<file path="src/rtl/led_shift_ctrl_pkg.sv">
// Shared definitions for the LED shift controller: register update modes.
package led_shift_ctrl_pkg;

  // Register behaviour selected by MODE, sampled in the tick cycle only.
  typedef enum logic [1:0] {
    MODE_SHL  = 2'b00,  // shift left, key level enters at bit 0
    MODE_SHR  = 2'b01,  // shift right, key level enters at the MSB
    MODE_ROL  = 2'b10,  // rotate left, key ignored
    MODE_HOLD = 2'b11   // no change
  } mode_e;

endpackage

</file>
<file path="src/rtl/led_shift_ctrl_key_debounce.sv">
// Key conditioning: 2-flop synchroniser, stability debounce and press-edge detect.
//   CLK100MHZ  board clock
//   RESET_N    async active-low reset
//   KEY0       raw button, asynchronous, low = pressed
//   KEY_DB     debounced level, 1 = pressed (registered)
//   rise       one-cycle pulse in the first cycle after KEY_DB goes high
module key_debounce #(
  parameter int unsigned DEB_CYCLES = 1000000
) (
  input  logic CLK100MHZ,
  input  logic RESET_N,
  input  logic KEY0,
  output logic KEY_DB,
  output logic rise
);

  localparam int unsigned      DEB_W    = $clog2(DEB_CYCLES) + 1;
  localparam logic [DEB_W-1:0] DEB_LAST = DEB_W'(DEB_CYCLES - 1);

  logic             sync1;
  logic             sync2;
  logic             stable;
  logic             key_db_d;
  logic [DEB_W-1:0] deb_cnt;

  // Synchroniser and stable level idle at 1 (released); KEY_DB is always ~stable.
  always_ff @(posedge CLK100MHZ or negedge RESET_N) begin
    if (!RESET_N) begin
      sync1    <= 1'b1;
      sync2    <= 1'b1;
      stable   <= 1'b1;
      deb_cnt  <= '0;
      KEY_DB   <= 1'b0;
      key_db_d <= 1'b0;
    end else begin
      sync1    <= KEY0;
      sync2    <= sync1;
      key_db_d <= KEY_DB;
      if (sync2 != stable) begin
        // Accept the new level once it has differed for DEB_CYCLES consecutive cycles.
        if (deb_cnt == DEB_LAST) begin
          stable  <= sync2;
          KEY_DB  <= ~sync2;
          deb_cnt <= '0;
        end else begin
          deb_cnt <= deb_cnt + DEB_W'(1);
        end
      end else begin
        deb_cnt <= '0;
      end
    end
  end

  assign rise = KEY_DB & ~key_db_d;

endmodule

</file>
<file path="src/rtl/led_shift_ctrl.sv">
// Tick-driven LED shift register fed by a debounced board key.
//   CLK100MHZ  board clock (single clock domain, tick is a clock enable)
//   RESET_N    async active-low reset
//   KEY0       raw button, low = pressed
//   MODE       00 shift-left-in, 01 shift-right-in, 10 rotate-left, 11 hold
//   LOAD       synchronous parallel load strobe, overrides any shift
//   LOAD_VAL   value captured on LOAD
//   SHIFT_Q    register contents (LEDs)
//   TICK       one-cycle pulse marking each shift cycle
//   KEY_DB     debounced key level, 1 = pressed
module led_shift_ctrl
  import led_shift_ctrl_pkg::*;
#(
  parameter int unsigned WIDTH      = 8,
  parameter int unsigned TICK_DIV   = 33554432,
  parameter int unsigned DEB_CYCLES = 1000000
) (
  input  logic             CLK100MHZ,
  input  logic             RESET_N,
  input  logic             KEY0,
  input  logic [1:0]       MODE,
  input  logic             LOAD,
  input  logic [WIDTH-1:0] LOAD_VAL,
  output logic [WIDTH-1:0] SHIFT_Q,
  output logic             TICK,
  output logic             KEY_DB
);

  localparam int unsigned       TICK_W    = $clog2(TICK_DIV) + 1;
  localparam logic [TICK_W-1:0] TICK_LAST = TICK_W'(TICK_DIV - 1);

  logic              rise;
  logic              press_latch;
  logic              press_latch_nxt;
  logic              bit_in;
  logic [TICK_W-1:0] tick_cnt;
  logic [TICK_W-1:0] tick_cnt_nxt;
  logic [WIDTH-1:0]  shift_nxt;

  key_debounce #(
    .DEB_CYCLES (DEB_CYCLES)
  ) u_key_debounce (
    .CLK100MHZ (CLK100MHZ),
    .RESET_N   (RESET_N),
    .KEY0      (KEY0),
    .KEY_DB    (KEY_DB),
    .rise      (rise)
  );

  // Tick phase counter; TICK is registered so it is high exactly while tick_cnt == TICK_LAST.
  always_comb begin
    tick_cnt_nxt = tick_cnt + TICK_W'(1);
    if (tick_cnt == TICK_LAST) begin
      tick_cnt_nxt = '0;
    end
  end

  // Latch remembers a press seen between ticks; consumed (cleared) by every tick.
  always_comb begin
    press_latch_nxt = press_latch;
    if (TICK) begin
      press_latch_nxt = 1'b0;
    end else if (rise) begin
      press_latch_nxt = 1'b1;
    end
  end

  // Register update: LOAD wins over the tick-driven operation.
  always_comb begin
    shift_nxt = SHIFT_Q;
    bit_in    = KEY_DB | press_latch;
    if (LOAD) begin
      shift_nxt = LOAD_VAL;
    end else if (TICK) begin
      case (mode_e'(MODE))
        MODE_SHL: shift_nxt = {SHIFT_Q[WIDTH-2:0], bit_in};
        MODE_SHR: shift_nxt = {bit_in, SHIFT_Q[WIDTH-1:1]};
        MODE_ROL: shift_nxt = {SHIFT_Q[WIDTH-2:0], SHIFT_Q[WIDTH-1]};
        default:  shift_nxt = SHIFT_Q;
      endcase
    end
  end

  always_ff @(posedge CLK100MHZ or negedge RESET_N) begin
    if (!RESET_N) begin
      tick_cnt    <= '0;
      TICK        <= 1'b0;
      press_latch <= 1'b0;
      SHIFT_Q     <= '0;
    end else begin
      tick_cnt    <= tick_cnt_nxt;
      TICK        <= (tick_cnt_nxt == TICK_LAST);
      press_latch <= press_latch_nxt;
      SHIFT_Q     <= shift_nxt;
    end
  end

endmodule

</file>
<file path="config.mk">
export PLATFORM = ihp-sg13g2
export DESIGN_NAME = led_shift_ctrl
export DESIGN_NICKNAME = d
export VERILOG_FILES = /design/src/rtl/led_shift_ctrl_pkg.sv /design/src/rtl/led_shift_ctrl_key_debounce.sv /design/src/rtl/led_shift_ctrl.sv
export SDC_FILE = /design/constraint.sdc
export NUM_CORES = 1
export LEC_CHECK = 0
export BUFFER_PORTS_ARGS = -buffer_cell sg13g2_buf_4
export CAP_MARGIN = 15
export CORE_UTILIZATION = 35
export DETAILED_ROUTE_END_ITERATION = 8
export GPL_TIMING_DRIVEN = 1
export SYNTH_ARGS = -nofsm -noshare
export SYNTH_HDL_FRONTEND = slang
export SYNTH_SLANG_ARGS = --single-unit
</file>
<file path="constraint.sdc">
create_clock -name CLK100MHZ -period 2.2 [get_ports CLK100MHZ]
set_input_delay 0.11 -clock CLK100MHZ [delete_from_list [all_inputs] [get_ports CLK100MHZ]]
set_output_delay 0.11 -clock CLK100MHZ [all_outputs]
set_load 0.02 [all_outputs]
</file>
<file path="ihp-sg13g2_excerpts/config.mk">
# Some lines of ihp-sg13g2/config.mk
# A value set with ?= is a default, which the design's own settings replace.
export DONT_USE_CELLS += \
sg13g2_lgcp_1 \
sg13g2_sighold \
sg13g2_slgcp_1 \
sg13g2_dfrbp_2
export IO_PLACER_V ?= Metal2
export IO_PLACER_H ?= Metal3
export CORE_MARGIN ?= 17.5
export PLACE_DENSITY ?= 0.65
export MIN_ROUTING_LAYER    ?= Metal2
export MAX_ROUTING_LAYER    ?= Metal5
</file>
<file path="ihp-sg13g2_excerpts/tech.lef">
# Some lines of ihp-sg13g2/lef/sg13g2_tech.lef
LAYER Metal2
  TYPE ROUTING ;
  DIRECTION VERTICAL ;
  PITCH 0.48 ;
  WIDTH 0.20 ;
END Metal2
LAYER Metal3
  TYPE ROUTING ;
  DIRECTION HORIZONTAL ;
  PITCH 0.42 ;
  WIDTH 0.20 ;
END Metal3
LAYER Metal4
  TYPE ROUTING ;
  DIRECTION VERTICAL ;
  PITCH 0.48 ;
  WIDTH 0.20 ;
END Metal4
LAYER Metal5
  TYPE ROUTING ;
  DIRECTION HORIZONTAL ;
  PITCH 0.42 ;
  WIDTH 0.20 ;
END Metal5
# Some lines of ihp-sg13g2/lef/sg13g2_stdcell.lef
SITE CoreSite
  CLASS CORE ;
  SIZE 0.48 BY 3.78 ;
END CoreSite
</file>
<file path="ihp-sg13g2_excerpts/setRC.tcl">
# Some lines of ihp-sg13g2/setRC.tcl
# Resistance in kohm and capacitance in pF, per um of wire. Final timing uses extracted values instead.
set_layer_rc -layer Metal2 -resistance 2.53519E-03 -capacitance 1.69121E-04
set_layer_rc -layer Metal3 -resistance 1.54329E-03 -capacitance 1.82832E-04
set_layer_rc -layer Metal4 -resistance 6.31424E-04 -capacitance 1.66454E-04
set_layer_rc -layer Metal5 -resistance 6.84051E-04 -capacitance 8.57431E-05
set_wire_rc -signal -resistance 2.07259E-03 -capacitance 1.73072E-04
set_wire_rc -clock -resistance 2.48603E-03 -capacitance 1.44812E-04
</file>
<file path="ihp-sg13g2_excerpts/cells.lib">
/* Parts of the Liberty data used for synthesis and timing (excerpt, values as in the source).
   Cells: for some kinds of gate, the type with the most total area after synthesis (run 1). It also
   covers part of the worst setup path after layout (run 1). Delay tables are given for some arcs of
   that path. Where several tables fit an arc's edges, the slowest sets its delay; tables that set
   no delay on this path are left out. Everything else is left out. */
/* ihp-sg13g2/lib/sg13g2_stdcell_typ_1p20V_25C.lib */
library (sg13g2_stdcell_typ_1p20V_25C) {
  delay_model : table_lookup;
  capacitive_load_unit (1,pf);
  leakage_power_unit : "1pW";
  time_unit : "1ns";
  voltage_unit : "1V";
  nom_temperature : 25;
  nom_voltage : 1.2;
  operating_conditions (sg13g2_stdcell_typ_1p20V_25C) {
    process : 1;
    temperature : 25;
    voltage : 1.2;
  }
  lu_table_template (TIMING_DELAY_7x7ds1) {
    variable_1 : input_net_transition;
    variable_2 : total_output_net_capacitance;
  }
  cell (sg13g2_and3_1) {
    area : 12.7008;
    pin (X) {
      direction : "output";
      function : "(A*B*C)";
      max_capacitance : 0.3;
      timing () {
        related_pin : "B";
        timing_sense : positive_unate;
        timing_type : combinational;
        cell_rise (TIMING_DELAY_7x7ds1) {
          index_1 ("0.0186, 0.0966, 0.174, 0.3294, 0.6408, 1.263, 2.5074");
          index_2 ("0.001, 0.0234, 0.039, 0.0648, 0.108, 0.18, 0.3");
          values ( \
            "0.0991048, 0.174572, 0.218677, 0.290269, 0.409874, 0.608918, 0.940411", \
            "0.129781, 0.205969, 0.250111, 0.321909, 0.441341, 0.640349, 0.971786", \
            "0.152556, 0.230409, 0.27465, 0.346648, 0.466386, 0.665333, 0.997062", \
            "0.186527, 0.267492, 0.311633, 0.383739, 0.503387, 0.701837, 1.03332", \
            "0.234867, 0.322889, 0.367178, 0.438386, 0.558913, 0.758174, 1.09012", \
            "0.300565, 0.402416, 0.448567, 0.520572, 0.640538, 0.838875, 1.17102", \
            "0.391261, 0.51569, 0.567002, 0.641074, 0.761564, 0.960369, 1.2917" \
          );
        }
      }
    }
    pin (A) {
      direction : "input";
      capacitance : 0.00253572;
    }
    pin (B) {
      direction : "input";
      capacitance : 0.00251441;
    }
    pin (C) {
      direction : "input";
      capacitance : 0.00252248;
    }
  }
  cell (sg13g2_dfrbpq_1) {
    area : 48.9888;
    cell_leakage_power : 510.516;
    pin (Q) {
      direction : "output";
      function : "IQ";
      max_capacitance : 0.3;
    }
    pin (CLK) {
      direction : "input";
      capacitance : 0.00276968;
    }
    pin (D) {
      direction : "input";
      capacitance : 0.00141962;
    }
    pin (RESET_B) {
      direction : "input";
      capacitance : 0.00508666;
    }
    ff (IQ,IQN) {
      clear : "RESET_B'";
      clocked_on : "CLK";
      next_state : "D";
    }
  }
  cell (sg13g2_nand4_1) {
    area : 10.8864;
    pin (Y) {
      direction : "output";
      function : "!(A*B*C*D)";
      max_capacitance : 0.3;
      timing () {
        related_pin : "D";
        timing_sense : negative_unate;
        timing_type : combinational;
        cell_fall (TIMING_DELAY_7x7ds1) {
          index_1 ("0.0186, 0.0966, 0.174, 0.3294, 0.6408, 1.263, 2.5074");
          index_2 ("0.001, 0.0234, 0.039, 0.0648, 0.108, 0.18, 0.3");
          values ( \
            "0.0829563, 0.26089, 0.383439, 0.585524, 0.924268, 1.4886, 2.429", \
            "0.108794, 0.289985, 0.412895, 0.615797, 0.954387, 1.51909, 2.45905", \
            "0.1265, 0.313436, 0.436884, 0.639755, 0.978807, 1.54337, 2.48389", \
            "0.15249, 0.354015, 0.480567, 0.684932, 1.02435, 1.58912, 2.53059", \
            "0.187634, 0.422377, 0.557601, 0.77073, 1.11463, 1.68012, 2.62139", \
            "0.228723, 0.531543, 0.685669, 0.918641, 1.28188, 1.86062, 2.80524", \
            "0.284925, 0.693449, 0.885356, 1.15815, 1.56272, 2.18255, 3.1595" \
          );
        }
      }
    }
    pin (A) {
      direction : "input";
      capacitance : 0.00287103;
    }
    pin (B) {
      direction : "input";
      capacitance : 0.00301034;
    }
    pin (C) {
      direction : "input";
      capacitance : 0.00302907;
    }
    pin (D) {
      direction : "input";
      capacitance : 0.00299934;
    }
  }
  cell (sg13g2_nor2_1) {
    area : 7.2576;
    cell_leakage_power : 82.9235;
    pin (Y) {
      direction : "output";
      function : "!(A+B)";
      max_capacitance : 0.3;
    }
    pin (A) {
      direction : "input";
      capacitance : 0.00304068;
    }
    pin (B) {
      direction : "input";
      capacitance : 0.00291906;
    }
  }
  cell (sg13g2_xnor2_1) {
    area : 14.5152;
    cell_leakage_power : 194.767;
    pin (Y) {
      direction : "output";
      function : "!(A^B)";
      max_capacitance : 0.3;
      timing () {
        related_pin : "B";
        timing_sense : positive_unate;
        timing_type : combinational;
        when : "A";
        cell_fall (TIMING_DELAY_7x7ds1) {
          index_1 ("0.0186, 0.0966, 0.174, 0.3294, 0.6408, 1.263, 2.5074");
          index_2 ("0.001, 0.0234, 0.039, 0.0648, 0.108, 0.18, 0.3");
          values ( \
            "0.0719399, 0.16319, 0.226812, 0.332832, 0.510714, 0.807499, 1.30246", \
            "0.103958, 0.197621, 0.261463, 0.36738, 0.544958, 0.841922, 1.3369", \
            "0.124748, 0.219568, 0.283388, 0.389361, 0.566959, 0.863857, 1.35867", \
            "0.154555, 0.252014, 0.315671, 0.421833, 0.598694, 0.895938, 1.39053", \
            "0.19492, 0.296388, 0.360298, 0.466335, 0.643191, 0.939194, 1.43381", \
            "0.244924, 0.354675, 0.419307, 0.524735, 0.701758, 0.997893, 1.49123", \
            "0.304219, 0.432399, 0.497355, 0.60497, 0.782212, 1.07803, 1.5721" \
          );
        }
      }
    }
    pin (A) {
      direction : "input";
      capacitance : 0.00562179;
    }
    pin (B) {
      direction : "input";
      capacitance : 0.00508831;
    }
  }
}
</file>
* After elaboration in Yosys (flattened, before gate mapping)
Index checks and enable logic that the tools add are counted.
Widths: inputs -> output; s select.
** Word-level totals
- Bits in registers :: 62
- Input bits :: 14
- Output and inout port bits :: 10
- Logic and storage cells :: 36
** Cells by class
- Add/subtract/negate cells :: 2
- Equal/unequal tests :: 6
- Multiplexer cells :: 8
- Bitwise operators :: 4
- Reduce and logical (&&, ||, !) cells :: 6
** Operators by type and width (number)
- $eq 26x25->1 const B :: 2
- $mux 21 :: 2
- $add 26x1->26 const B :: 1
- $mux 26 :: 1
- $pmux 8 s3 :: 1
- $add 21x1->21 const B :: 1
- $eq 21x20->1 const B :: 1
- $mux 8 :: 2
- $reduce_and 2->1 :: 2
- $reduce_bool 2->1 :: 2
- $reduce_bool 4->1 :: 1
- $eq 2x1->1 const B :: 1
- $eq 2x2->1 const B :: 1
- $logic_not 2->1 :: 1
- $mux 1 :: 2
- $not 1->1 :: 2
- $and 1x1->1 :: 1
- $ne 1x1->1 :: 1
- $or 1x1->1 :: 1

* Longest topological paths before layout
Gate-level depths: netlist (run 1).
- Word-level depth :: 4
- Depth in mapped cells :: 7
- Mapped depth without buffers :: 5

* By module
A second synthesis (run 1) with hierarchy kept.
** Second synthesis, totals
- Cell total of the unflattened synthesis :: 311
- Area total of the unflattened synthesis :: 5646.4 um^2
** By module, submodules not included
- led_shift_ctrl :: instances 1, cells each 180, area an instance 3280.4 um^2, sequential area each 1763.6 um^2
- key_debounce :: instances 1, cells each 131, area an instance 2366.0 um^2, sequential area each 1273.7 um^2

* Worst setup path after synthesis (run 1)
No wires, ideal clock.
- Path kind :: flip-flop to flip-flop
- Start :: reg tick_cnt[1]
- End :: reg tick_cnt[16]
- Library setup time :: 0.122 ns
- Data arrival time :: 1.045 ns
- Required time :: 2.078 ns
- Path slack :: 1.033 ns
- Stages on the path, launching flop included :: 8
- Path buffers :: 2
- Clock period less this slack :: 1.167 ns
- Path through :: dfrbpq_1 > and4_1 > and3_1 > buf_8 > and3_1 > buf_8 > nand4_1 > xnor2_1
** Between the ends
- Word-level cells in the longest chain between the ends :: 2
- Elaborated cells between the ends (all ways) :: 3
- Those cells by class :: add/sub (1); eq/ne (1); mux (1)
** RTL lines
- start: declaration :: RTL line led_shift_ctrl.sv:36 : logic [TICK_W-1:0] tick_cnt;
- start signal: assignment :: RTL line led_shift_ctrl.sv:91 : tick_cnt <= tick_cnt_nxt;
- $add 26x1->26 / $eq 26x25->1 (equally long branches) :: RTL line led_shift_ctrl.sv:52, led_shift_ctrl.sv:53
- $mux 26 * :: RTL line led_shift_ctrl.sv:53 : if (tick_cnt == TICK_LAST) begin
- net tick_cnt_nxt[16] :: RTL line led_shift_ctrl.sv:37 : logic [TICK_W-1:0] tick_cnt_nxt;
Mark *: on every way through the listed nets, which the timed path passes. The rest lies on a longest branch.
A chain may end at the register's enable or synchronous reset.

* Worst setup path after layout (run 1)
- Start :: reg tick_cnt[0]
- End :: reg tick_cnt[16]
Same word-level chain as after synthesis.

* The excerpt's cells in the synthesized netlist (run 1)
** Instances and area
- dfrbpq_1 :: number 62, total area 3037.3 um^2
- xnor2_1 :: number 28, total area 406.4 um^2
- nor2_1 :: number 31, total area 225.0 um^2
- nand4_1 :: number 12, total area 130.6 um^2
- and3_1 :: number 3, total area 38.1 um^2
- types not in the excerpt (22) :: number 138, total area 1481.9 um^2
- all cells :: number 274, total area 5319.3 um^2

* Worst setup path after layout (run 1), arc by arc
With extracted wires. A load is pins plus wire; the timer also models wire resistance, so a delay can differ from the table's value at that load.
** Launch
- Path kind :: flip-flop to flip-flop
- Launch clock arrival :: 0.3277 ns
** Arcs
- dfrbpq_1 :: arc CLK -> Q, edges rise -> rise, input wire delay 0.0000 ns, input transition 0.0294 ns, fanout 6, load capacitance 0.0247 pF, arc delay 0.2304 ns, output arrival 0.5581 ns
- and4_1 :: arc A -> X, edges rise -> rise, input wire delay 0.0002 ns, input transition 0.1062 ns, fanout 3, load capacitance 0.0128 pF, arc delay 0.1908 ns, output arrival 0.7491 ns
- and3_1 :: arc C -> X, edges rise -> rise, input wire delay 0.0001 ns, input transition 0.0750 ns, fanout 8, load capacitance 0.0341 pF, arc delay 0.2299 ns, output arrival 0.9791 ns
- and3_1 :: arc B -> X, edges rise -> rise, input wire delay 0.0003 ns, input transition 0.1483 ns, fanout 6, load capacitance 0.0246 pF, arc delay 0.2254 ns, output arrival 1.2048 ns
- nand4_1 :: arc D -> Y, edges rise -> fall, input wire delay 0.0003 ns, input transition 0.1124 ns, fanout 1, load capacitance 0.0058 pF, arc delay 0.1513 ns, output arrival 1.3563 ns
- xnor2_1 :: arc B -> Y, edges fall -> fall, input wire delay 0.0000 ns, input transition 0.1079 ns, fanout 1, load capacitance 0.0028 pF, arc delay 0.1144 ns, output arrival 1.4708 ns
** End of the path
- Data arrival time :: 1.4708 ns
- Required time :: 2.4113 ns
- Path slack :: 0.9405 ns

==> results of run 1 <==
[synth_stat cells (all sizes together), types with 3 or more instances]
master / number / share of area, %
a21oi: 8 / 1.4
xnor2: 28 / 7.6
nand3: 15 / 2.6
a22oi: 13 / 2.7
mux2: 9 / 3.1
xor2: 16 / 4.4
nand2b: 3 / 0.51
nor4: 3 / 0.61
buf: 9 / 1.9
nor3: 7 / 1.5
o21ai: 9 / 1.5
and4: 7 / 1.9
inv: 9 / 0.92
and2: 3 / 0.51
nand2: 14 / 1.9
dfrbpq: 62 / 57
nor2: 31 / 4.2
nor2b: 8 / 1.4
nand4: 12 / 2.5
and3: 3 / 0.72
[layout make-up]
class                           count  area share, %
Sequential cell                    62           48.7
Multi-Input combinational cell    194           34.2
Timing Repair Buffer               49           9.87
Clock buffer                       17           6.29
Inverter                            9          0.786
Clock inverter                      2          0.175
[what timing repair did]
item | 4_1_cts | 5_1_grt
hold endpoints to repair | 12 | 0
endpoints found under the setup margin | 0 | 0
hold buffers | 10 | 0
[registers in the layout, summed over array words and instances (netlist names)]
register,flops
SHIFT_Q,8
TICK,1
press_latch,1
tick_cnt,26
u_key_debounce.KEY_DB,1
u_key_debounce.deb_cnt,21
u_key_debounce.key_db_d,1
u_key_debounce.stable,1
u_key_debounce.sync1,1
u_key_debounce.sync2,1
[cells by family after synthesis]
group,synth area share (%)
multiplexers,3.07
AND/OR/NAND/NOR,19.4
XOR/XNOR,12.0
flip-flops,57.1
AO/OA/AOI/OAI,5.55
buffers and inverters,2.87
[placed cells by master, fill, tap and decap left out]
| cell type | instances |
|---|---|
| dfrbpq_1 | 62 |
| nor2_1 | 31 |
| xnor2_1 | 28 |
| buf_4 | 24 |
| xor2_1 | 16 |
| buf_8 | 16 |
| nand3_1 | 15 |
| buf_1 | 15 |
| nand2_1 | 14 |
| a22oi_1 | 13 |
| nand4_1 | 12 |
| inv_1 | 11 |
| dlygate4sd3_1 | 10 |
| o21ai_1 | 9 |
| mux2_1 | 9 |
| a21oi_1 | 8 |
| nor2b_1 | 8 |
| and4_1 | 7 |
| nor3_1 | 5 |
| nor4_1 | 3 |
| nand2b_1 | 3 |
| and3_1 | 3 |
| and2_1 | 3 |
| nor3_2 | 2 |
| nand3b_1 | 2 |
| or4_1 | 1 |
| or2_1 | 1 |
| or3_1 | 1 |
| buf_2 | 1 |
[final timing paths]
path	slack (ps)	endpoint	cells after the start
setup / recovery	940	tick_cnt[16]	5
hold / removal	40	SHIFT_Q[1]	2
setup reg to reg	940	tick_cnt[16]	5
hold reg to reg	200	u_key_debounce.sync2	0
max in group asynchronous	1220	u_key_debounce.deb_cnt[20]	5
min in group asynchronous	340	tick_cnt[14]	2
[per-layer routing]
metal	up-vias	wire [µm]	GRT usage (%)	share of wire [%]
Metal3	19	3300	7.29	45
Metal4	0	76	0	1.0
Metal5	-	0	0	0
Metal1	1120	-	-	-
Metal2	874	3930	10.4	54
[stage by stage]
| stage | power [mW] | cells | instance area [µm²] | hold WS (ps) |
|---|---|---|---|---|
| global placement | 1.67 | 304 | 5670 | 203 |
| finish | 2.52 | 333 | 6230 | 36.5 |
| CTS | 2.54 | 333 | 6230 | 23.5 |
| floorplan | 1.61 | 274 | 5320 | 161 |
| global route | 2.60 | 333 | 6230 | 11.7 |
| detailed placement | 1.67 | 304 | 5670 | 201 |
[where the power goes]
part / internal [mW] / switching [mW]
Clock: 0.549 / 0.302
Combinational: 0.0647 / 0.0536
Sequential: 1.54 / 0.0160
==> impl_metrics.json, run 1 <==
{
  "drive_above_1_share_pct": 12.9,
  "n_antenna_cell": 0,
  "die_area_um2": 25100,
  "leakage_nw": 577,
  "cp-end-kind": "flop",
  "fin_setup_tns_ps": 0,
  "clk_latency_ps": 330,
  "grt_usage_pct": 4.34,
  "cpLargestDelayFamily": "simple AND/OR/NAND/NOR gates",
  "wirelength_um": 7300,
  "antenna_found_initial": 0,
  "ff_latch_area_um2": 3040,
  "ctsRootBufferMaster": "buf_4",
  "dpl.hpwl_um": 5380,
  "vias": 2013,
  "grt_max_degree": 17,
  "multi_input_comb_area_um2": 2130,
  "hold_path_class": "primary input to flop",
  "post-route-min-period_ps": 1260,
  "yosys_register_bits": 62,
  "coreArea_um2": 14900,
  "slew_headroom_pct": 89.2,
  "antenna_left": 0,
  "viasPerCell": 6.05,
  "crit_arrival_ps": 1470,
  "io_pins": 24,
  "fin_crit_sh_pct": 57.3,
  "yosys_warnings": 1,
  "path_cells": "and4_1, and3_1, and3_1, nand4_1, xnor2_1",
  "gp_congestion": 0.452,
  "cts-resized-gates": 0,
  "synth_nets": 288,
  "timing.critical_path.mode_cell": "and3_1",
  "hold_violations": 0,
  "synthToLayoutAreaGrowth_pct": 17.2,
  "die_w_um": 158,
  "cts_buffer_depth": 2,
  "slowest_delay_ps": 230,
  "finalNetCount": 347,
  "crit_slowest_cell": "dfrbpq_1",
  "cts-buffers-inserted": 17,
  "violations": "fanout limit",
  "utilization_pct": 41.9,
  "cp-start-kind": "flop",
  "vdd_drop_max_mv": 10.9,
  "wl_per_cell_um": 21.9,
  "syn_inst": 274,
  "seq_area_frac_synth_pct": 57.1,
  "tap-cell-count": 0,
  "clock_sinks": 62,
  "post_cts.repair.setup_buffers": 0,
  "p_per_area_nw_per_um2": 405,
  "critical_path_class": "flop to flop",
  "r2r-start": "tick_cnt[0]",
  "cts_tree": "done",
  "drv_slew": 0,
  "synth_area_um2": 5320,
  "setup_viol": 0,
  "port_buffers": 23,
  "maxCapViolCount": 0,
  "status": "finished, violations left",
  "clk_pin_slew_ps": 30,
  "path_buf_inv": 0,
  "rsz0062_at_grt": "false",
  "syn_avg_cell_area_um2": 19.4,
  "initial_core_util_pct": 35.8,
  "setup_slack_ps": 940,
  "drt_iter0_markers": 78,
  "die_h_um": 158,
  "yosys_most_used_dff": "dfrbpq_1",
  "fmaxAchievable_mhz": 794,
  "required_ps": 2410,
  "cp_max_fo": 8,
  "drc_errors": 0,
  "drt-pass1-iter-count": 4,
  "fin_skew_ps": 4.72,
  "grt.overflow.total": 0,
  "tightest_slew_ps": 271,
  "fillCellCount": 880,
  "hold_path.startpoint": "LOAD",
  "grt_pass1_wl_um": 12000,
  "drv_fanout": 1,
  "cp-startpoint": "tick_cnt[0]",
  "grt_pass1_vias": 2081,
  "synthDistinctLibCells": 27,
  "rows": 32,
  "htree_levels": 4,
  "post-place-ws_ps": 941
}
Power figures use the tool's default switching activity.
==> inputs of run 2 (changes only) <==
clock period = 1.1 ns   (was 2.2 ns; I/O delays follow)
==> impl_metrics.json, run 2 (synthesis gave the netlist of run 1 again) <==
{
  "finalNetCount": 405,
  "clk_latency_ps": 330,
  "viasPerCell": 5.61,
  "critical_path_class": "flop to flop",
  "tap-cell-count": 0,
  "synthToLayoutAreaGrowth_pct": 29.5,
  "p_per_area_nw_per_um2": 762,
  "cp_max_fo": 6,
  "die_area_um2": 25100,
  "cts_buffer_depth": 2,
  "p_sw_mw": 0.803,
  "fin_crit_sh_pct": 101,
  "seqPwrFrac_pct": 59.2,
  "cp-start-kind": "flop",
  "cts-buffers-inserted": 17,
  "vdd_drop_max_mv": 13.0,
  "grt_max_degree": 17,
  "pwr-share-comb_pct": 4.8,
  "hold_path_class": "primary input to flop",
  "fin_skew_ps": 4.77,
  "die_h_um": 158,
  "rows": 32,
  "grt_usage_pct": 4.83,
  "finalPower_mw": 5.25,
  "io_pins": 24,
  "drc_errors": 0,
  "rsz0062_at_grt": "true",
  "post-place-ws_ps": -18.4,
  "leakage_nw": 539,
  "drv_fanout": 1,
  "cts_tree": "done",
  "fmaxAchievable_mhz": 903,
  "clk_pin_slew_ps": 30,
  "violations": "fanout limit, setup timing",
  "htree_levels": 4,
  "port_buffers": 23,
  "wirelength_um": 8540,
  "die_w_um": 158,
  "reg.largest.list": "tick_cnt: 26 flops, u_key_debounce.deb_cnt: 21 flops, SHIFT_Q: 8 flops",
  "setup_slack_ps": -7.31,
  "status": "finished, violations left",
  "antenna_left": 0,
  "cp-end-kind": "flop",
  "tightest_slew_ps": 306,
  "grt_pass1_vias": 2348,
  "drt_iter0_markers": 79,
  "grt.overflow.total": 0,
  "initial_core_util_pct": 35.8,
  "reg2reg_setup_slack_ps": -7,
  "drive_above_1_share_pct": 19.1,
  "vias": 2267,
  "clock_power_share_pct": 36.0,
  "top_register": "tick_cnt",
  "wl_per_cell_um": 21.1,
  "p_int_mw": 4.45,
  "required_ps": 1310,
  "hold_violations": 0,
  "clock_sinks": 62,
  "maxCapViolCount": 0,
  "crit_arrival_ps": 1320,
  "slew_headroom_pct": 87.8,
  "post-route-min-period_ps": 1110,
  "ctsRootBufferMaster": "buf_4",
  "layout_commonest_cell": "buf_1",
  "gp_congestion": 0.448,
  "antenna_found_initial": 0,
  "coreArea_um2": 14900,
  "utilization_pct": 46.4,
  "n_antenna_cell": 0,
  "final_cell_mix": "73 x buf_1, 54 x dfrbpq_1, 28 x xnor2_1, 28 x nor2_1, 25 x buf_4",
  "drv_slew": 0,
  "grt_pass1_wl_um": 13500,
  "setup_viol": 1,
  "drt-pass1-iter-count": 4,
  "largest_reg_flops": 26,
  "netSwitchingFraction_pct": 15.3,
  "dpl.hpwl_um": 5850
}
[run 2: cell count changes in the layout (fill, tap and decap cells not counted), sizes merged]
| cell | previous run | this run |
|---|---|---|
| buf | 56 | 126 |
| dlygate4sd3 | 10 | 11 |
[run 2: worst max-delay path, cell delays in order (launching register included)]
cell	delay, ps
dfrbpq_1	180
and4_1	170
and3_2	170
and3_2	190
buf_1	90
nand3_1	90
xnor2_1	100
[run 2: final timing paths]
path,cells after the start,from,end
worst min register to register,0,u_key_debounce.sync1,u_key_debounce.sync2
worst min-delay path,4,MODE[1],SHIFT_Q[4]
min in group asynchronous,2,RESET_N,tick_cnt[9]
max in group asynchronous,4,RESET_N,u_key_debounce.deb_cnt[7]
worst max-delay path,6,tick_cnt[3],tick_cnt[15]
worst max register to register,6,tick_cnt[3],tick_cnt[15]
[run 2: area by class of cell]
cell class,count,area (µm²)
fillers,866,7970
inverters,9,49.0
flip-flops and latches,62,3050
repair buffers,107,1090
multi-input cells,194,2200
clock inverters,2,10.9
clock buffers,30,486
[run 2: metrics by stage]
step                cell area, µm²  instances  hold slack [ps]  setup TNS, ps
finish                        6890        404             90.9          -7.31
global route                  6890        404             85.4           -723
CTS                           6710        394             76.7              0
detailed placement            6000        348              179           -125
global placement              6000        348              176          -68.1
floorplan                     5320        274              106          -45.1
[run 2: power by group through the flow]
stage	registers [mW]	logic [mW]	clock network [mW]
final	3.11	0.252	1.89
after detailed placement	3.13	0.228	0
after CTS	3.10	0.253	1.92
after floorplan	3.15	0.0851	0
after global routing	3.11	0.276	2.03
after global placement	3.13	0.224	0
[run 2: metal layers]
layer | track usage [%] | vias up | wire length (µm)
Metal1 | - | 1251 | -
Metal2 | 12.0 | 1004 | 5010
Metal3 | 7.79 | 12 | 3470
Metal4 | 0 | 0 | 57
Metal5 | 0 | - | 0
[run 2: what timing repair did]
action,in CTS,in global routing
endpoints found under the hold margin,10,0
resized for setup,3,22
hold buffers,11,0
pin swaps,3,15
setup buffers,3,10
setup endpoints to repair,10,26
==> inputs of run 3 (changes only) <==
ABC_AREA = 1   (was unset)
CORE_UTILIZATION = 30   (was 35)
==> impl_metrics.json, run 3 <==
{
  "wl_per_cell_um": 18.8,
  "cts-buffers-inserted": 17,
  "yosys_register_bits": 62,
  "grt.overflow.total": 0,
  "path_cells": "nand3_1, nor2b_2, nand3_1, nor3_2, nand2_2, nor2b_2, nand2b_2, nor3_2, nand2_2, buf_2, o21ai_1, nand2_2, nor3_2",
  "synthXorXnorAreaFrac_pct": 5.07,
  "tightest_slew_ps": 223,
  "clk_latency_ps": 330,
  "drv_fanout": 1,
  "slowest_delay_ps": 180,
  "htree_levels": 4,
  "hold_path_class": "primary input to flop",
  "synth_area_um2": 5150,
  "clk_pin_slew_ps": 30,
  "reg2regPathDepth": 13,
  "utilization_pct": 43.5,
  "drc_errors": 0,
  "clock_sinks": 62,
  "fmaxAchievable_mhz": 636,
  "antenna_left": 0,
  "rsz0062_at_grt": "true",
  "min_to": "SHIFT_Q[0]",
  "fin_skew_ps": 3.57,
  "cts_tree": "done",
  "reg2reg_setup_slack_ps": -470,
  "synth_nets": 321,
  "tap-cell-count": 0,
  "crit_slowest_cell": "dfrbpq_2",
  "rows": 34,
  "synthSimpleGateAreaFrac_pct": 24.8,
  "vias": 2582,
  "layout_commonest_cell": "buf_1",
  "cp_max_fo": 2,
  "muxShareOfSynthArea_pct": 0,
  "grt_max_degree": 17,
  "seq_area_frac_synth_pct": 58.9,
  "fin_setup_tns_ps": -7970,
  "cp-end-kind": "flop",
  "leakage_nw": 637,
  "reg.largest.list": "tick_cnt: 26 flops, u_key_debounce.deb_cnt: 21 flops, SHIFT_Q: 8 flops",
  "final_cell_mix": "110 x buf_1, 57 x dfrbpq_1, 41 x inv_1, 27 x nor2_1, 25 x buf_4",
  "slew_headroom_pct": 91.1,
  "wirelength_um": 9230,
  "required_ps": 1300,
  "finalNetCount": 492,
  "dp.cells": 421,
  "syn_avg_cell_area_um2": 16.8,
  "violations": "fanout limit, setup timing",
  "yosys_most_used_dff": "dfrbpq_1",
  "maxCapViolCount": 0,
  "p_sw_mw": 0.829,
  "vdd_drop_max_mv": 9.58,
  "grt_usage_pct": 4.80,
  "gp_congestion": 0.476,
  "hold_path_depth": 5,
  "p_per_area_nw_per_um2": 721,
  "cp-start-kind": "flop",
  "setup_viol": 30,
  "initial_core_util_pct": 30.7,
  "critical_path_class": "flop to flop",
  "seqPwrFrac_pct": 58.8,
  "drive_above_1_share_pct": 25.9,
  "r2r-start": "tick_cnt[0]",
  "post-route-min-period_ps": 1570,
  "ys_top_cells_by_count": "62 x dfrbpq_1, 48 x inv_1, 35 x nand2_1, 35 x nor2_1, 21 x nand3_1",
  "netlist.area_leader.share_pct": 58.9,
  "antenna_found_initial": 0,
  "grt_pass1_wl_um": 15300,
  "drv_slew": 0,
  "largest_reg_flops": 26,
  "viasPerCell": 5.26,
  "synth.area.top_cells": "dfrbpq_1 59%, inv_1 5.1%, nand2_1 4.9%",
  "yosys_warnings": 1,
  "die_area_um2": 27600,
  "final-instance-count-excl-fill": 491,
  "synthToLayoutAreaGrowth_pct": 41.7,
  "ctsRootBufferMaster": "buf_4",
  "drt_iter0_markers": 125,
  "hold_path.startpoint": "LOAD_VAL[0]",
  "die_w_um": 166,
  "clock_power_share_pct": 36.2,
  "setup_slack_ps": -472,
  "crit_arrival_ps": 1780,
  "synth_compound_area_share_pct": 5.52,
  "coreArea_um2": 16800,
  "status": "finished, violations left",
  "cts_buffer_depth": 2,
  "grt_pass1_vias": 2677,
  "synth_top_area_cell": "dfrbpq_1",
  "dpl.hpwl_um": 6220,
  "cp-startpoint": "tick_cnt[0]",
  "syn_inst": 307,
  "synthDistinctLibCells": 23,
  "reg2reg_to": "TICK",
  "n_antenna_cell": 0,
  "fin_crit_sh_pct": 143,
  "p_int_mw": 4.44,
  "port_buffers": 23,
  "pwr-share-comb_pct": 5.0,
  "drt-pass1-iter-count": 4,
  "die_h_um": 166,
  "hold_violations": 0,
  "holdWs_ps": 22.7,
  "top_register": "tick_cnt",
  "io_pins": 24,
  "synth_comb_area_leader": "simple AND/OR/NAND/NOR gates",
  "synth_most_common_cell": "dfrbpq_1",
  "netSwitchingFraction_pct": 15.7
}
-- run 3: worst max path at each step --
| stage | endpoint | slack [ps] |
|---|---|---|
| after floorplan | tick_cnt[24] | -550 |
| after global placement | TICK | -360 |
| after detailed placement | TICK | -400 |
| after CTS | TICK | -400 |
| after global routing | TICK | -630 |
| final | TICK | -470 |
-- run 3: critical path, delay by kind of cell (launching register included) --
family / cells / cell delay (ps)
compound gates: 1 / 120
buf+inv: 1 / 90
flops: 1 / 180
simple gates: 11 / 1070
-- run 3: area by class of cell --
| cell class | instances | area (µm²) |
|---|---|---|
| clock inverter | 2 | 10.9 |
| multi-input combinational | 193 | 2010 |
| timing repair buffer | 155 | 1460 |
| sequential | 62 | 3050 |
| clock buffer | 30 | 486 |
| inverter | 49 | 288 |
| fill | 1002 | 9480 |
-- run 3: power by group through the flow --
stage | clock network, mW | registers [mW] | logic (mW)
floorplan | 0 | 3.14 | 0.0735
global placement | 0 | 3.12 | 0.232
detailed placement | 0 | 3.13 | 0.233
CTS | 1.95 | 3.10 | 0.259
global route | 2.06 | 3.10 | 0.288
finish | 1.90 | 3.10 | 0.264
-- run 3: cell families (layout without fill, tap and decap cells) --
| family | after synthesis | in the layout |
|---|---|---|
| xor+xnor | 18 | 18 |
| flops | 62 | 62 |
| buf+inv | 52 | 236 |
| simple gates | 145 | 145 |
| compound gates | 30 | 30 |
-- run 3: timing repair --
item / 4_1_cts / 5_1_grt
hold buffers: 10 / 0
pin swaps: 6 / 14
endpoints found under the hold margin: 10 / 0
setup endpoints to repair: 29 / 37
setup buffers: 38 / 14
gates resized for setup: 26 / 39
-- run 3: routing by layer --
metal | share of wire [%] | up-vias | wire length [µm] | GRT usage [%]
Metal1 | - | 1408 | - | -
Metal2 | 58 | 1132 | 5380 | 13.0
Metal3 | 39 | 42 | 3630 | 6.85
Metal4 | 2.3 | 0 | 215 | 0.131
Metal5 | 0 | - | 0 | 0
-- run 3: stage by stage --
step	total power [mW]	setup slack, ps	cell area (µm²)
final	5.27	-472	7300
after global routing	5.44	-626	7300
after CTS	5.30	-403	7210
after detailed placement	3.36	-400	6200
after global placement	3.36	-361	6200
after floorplan	3.22	-554	5180
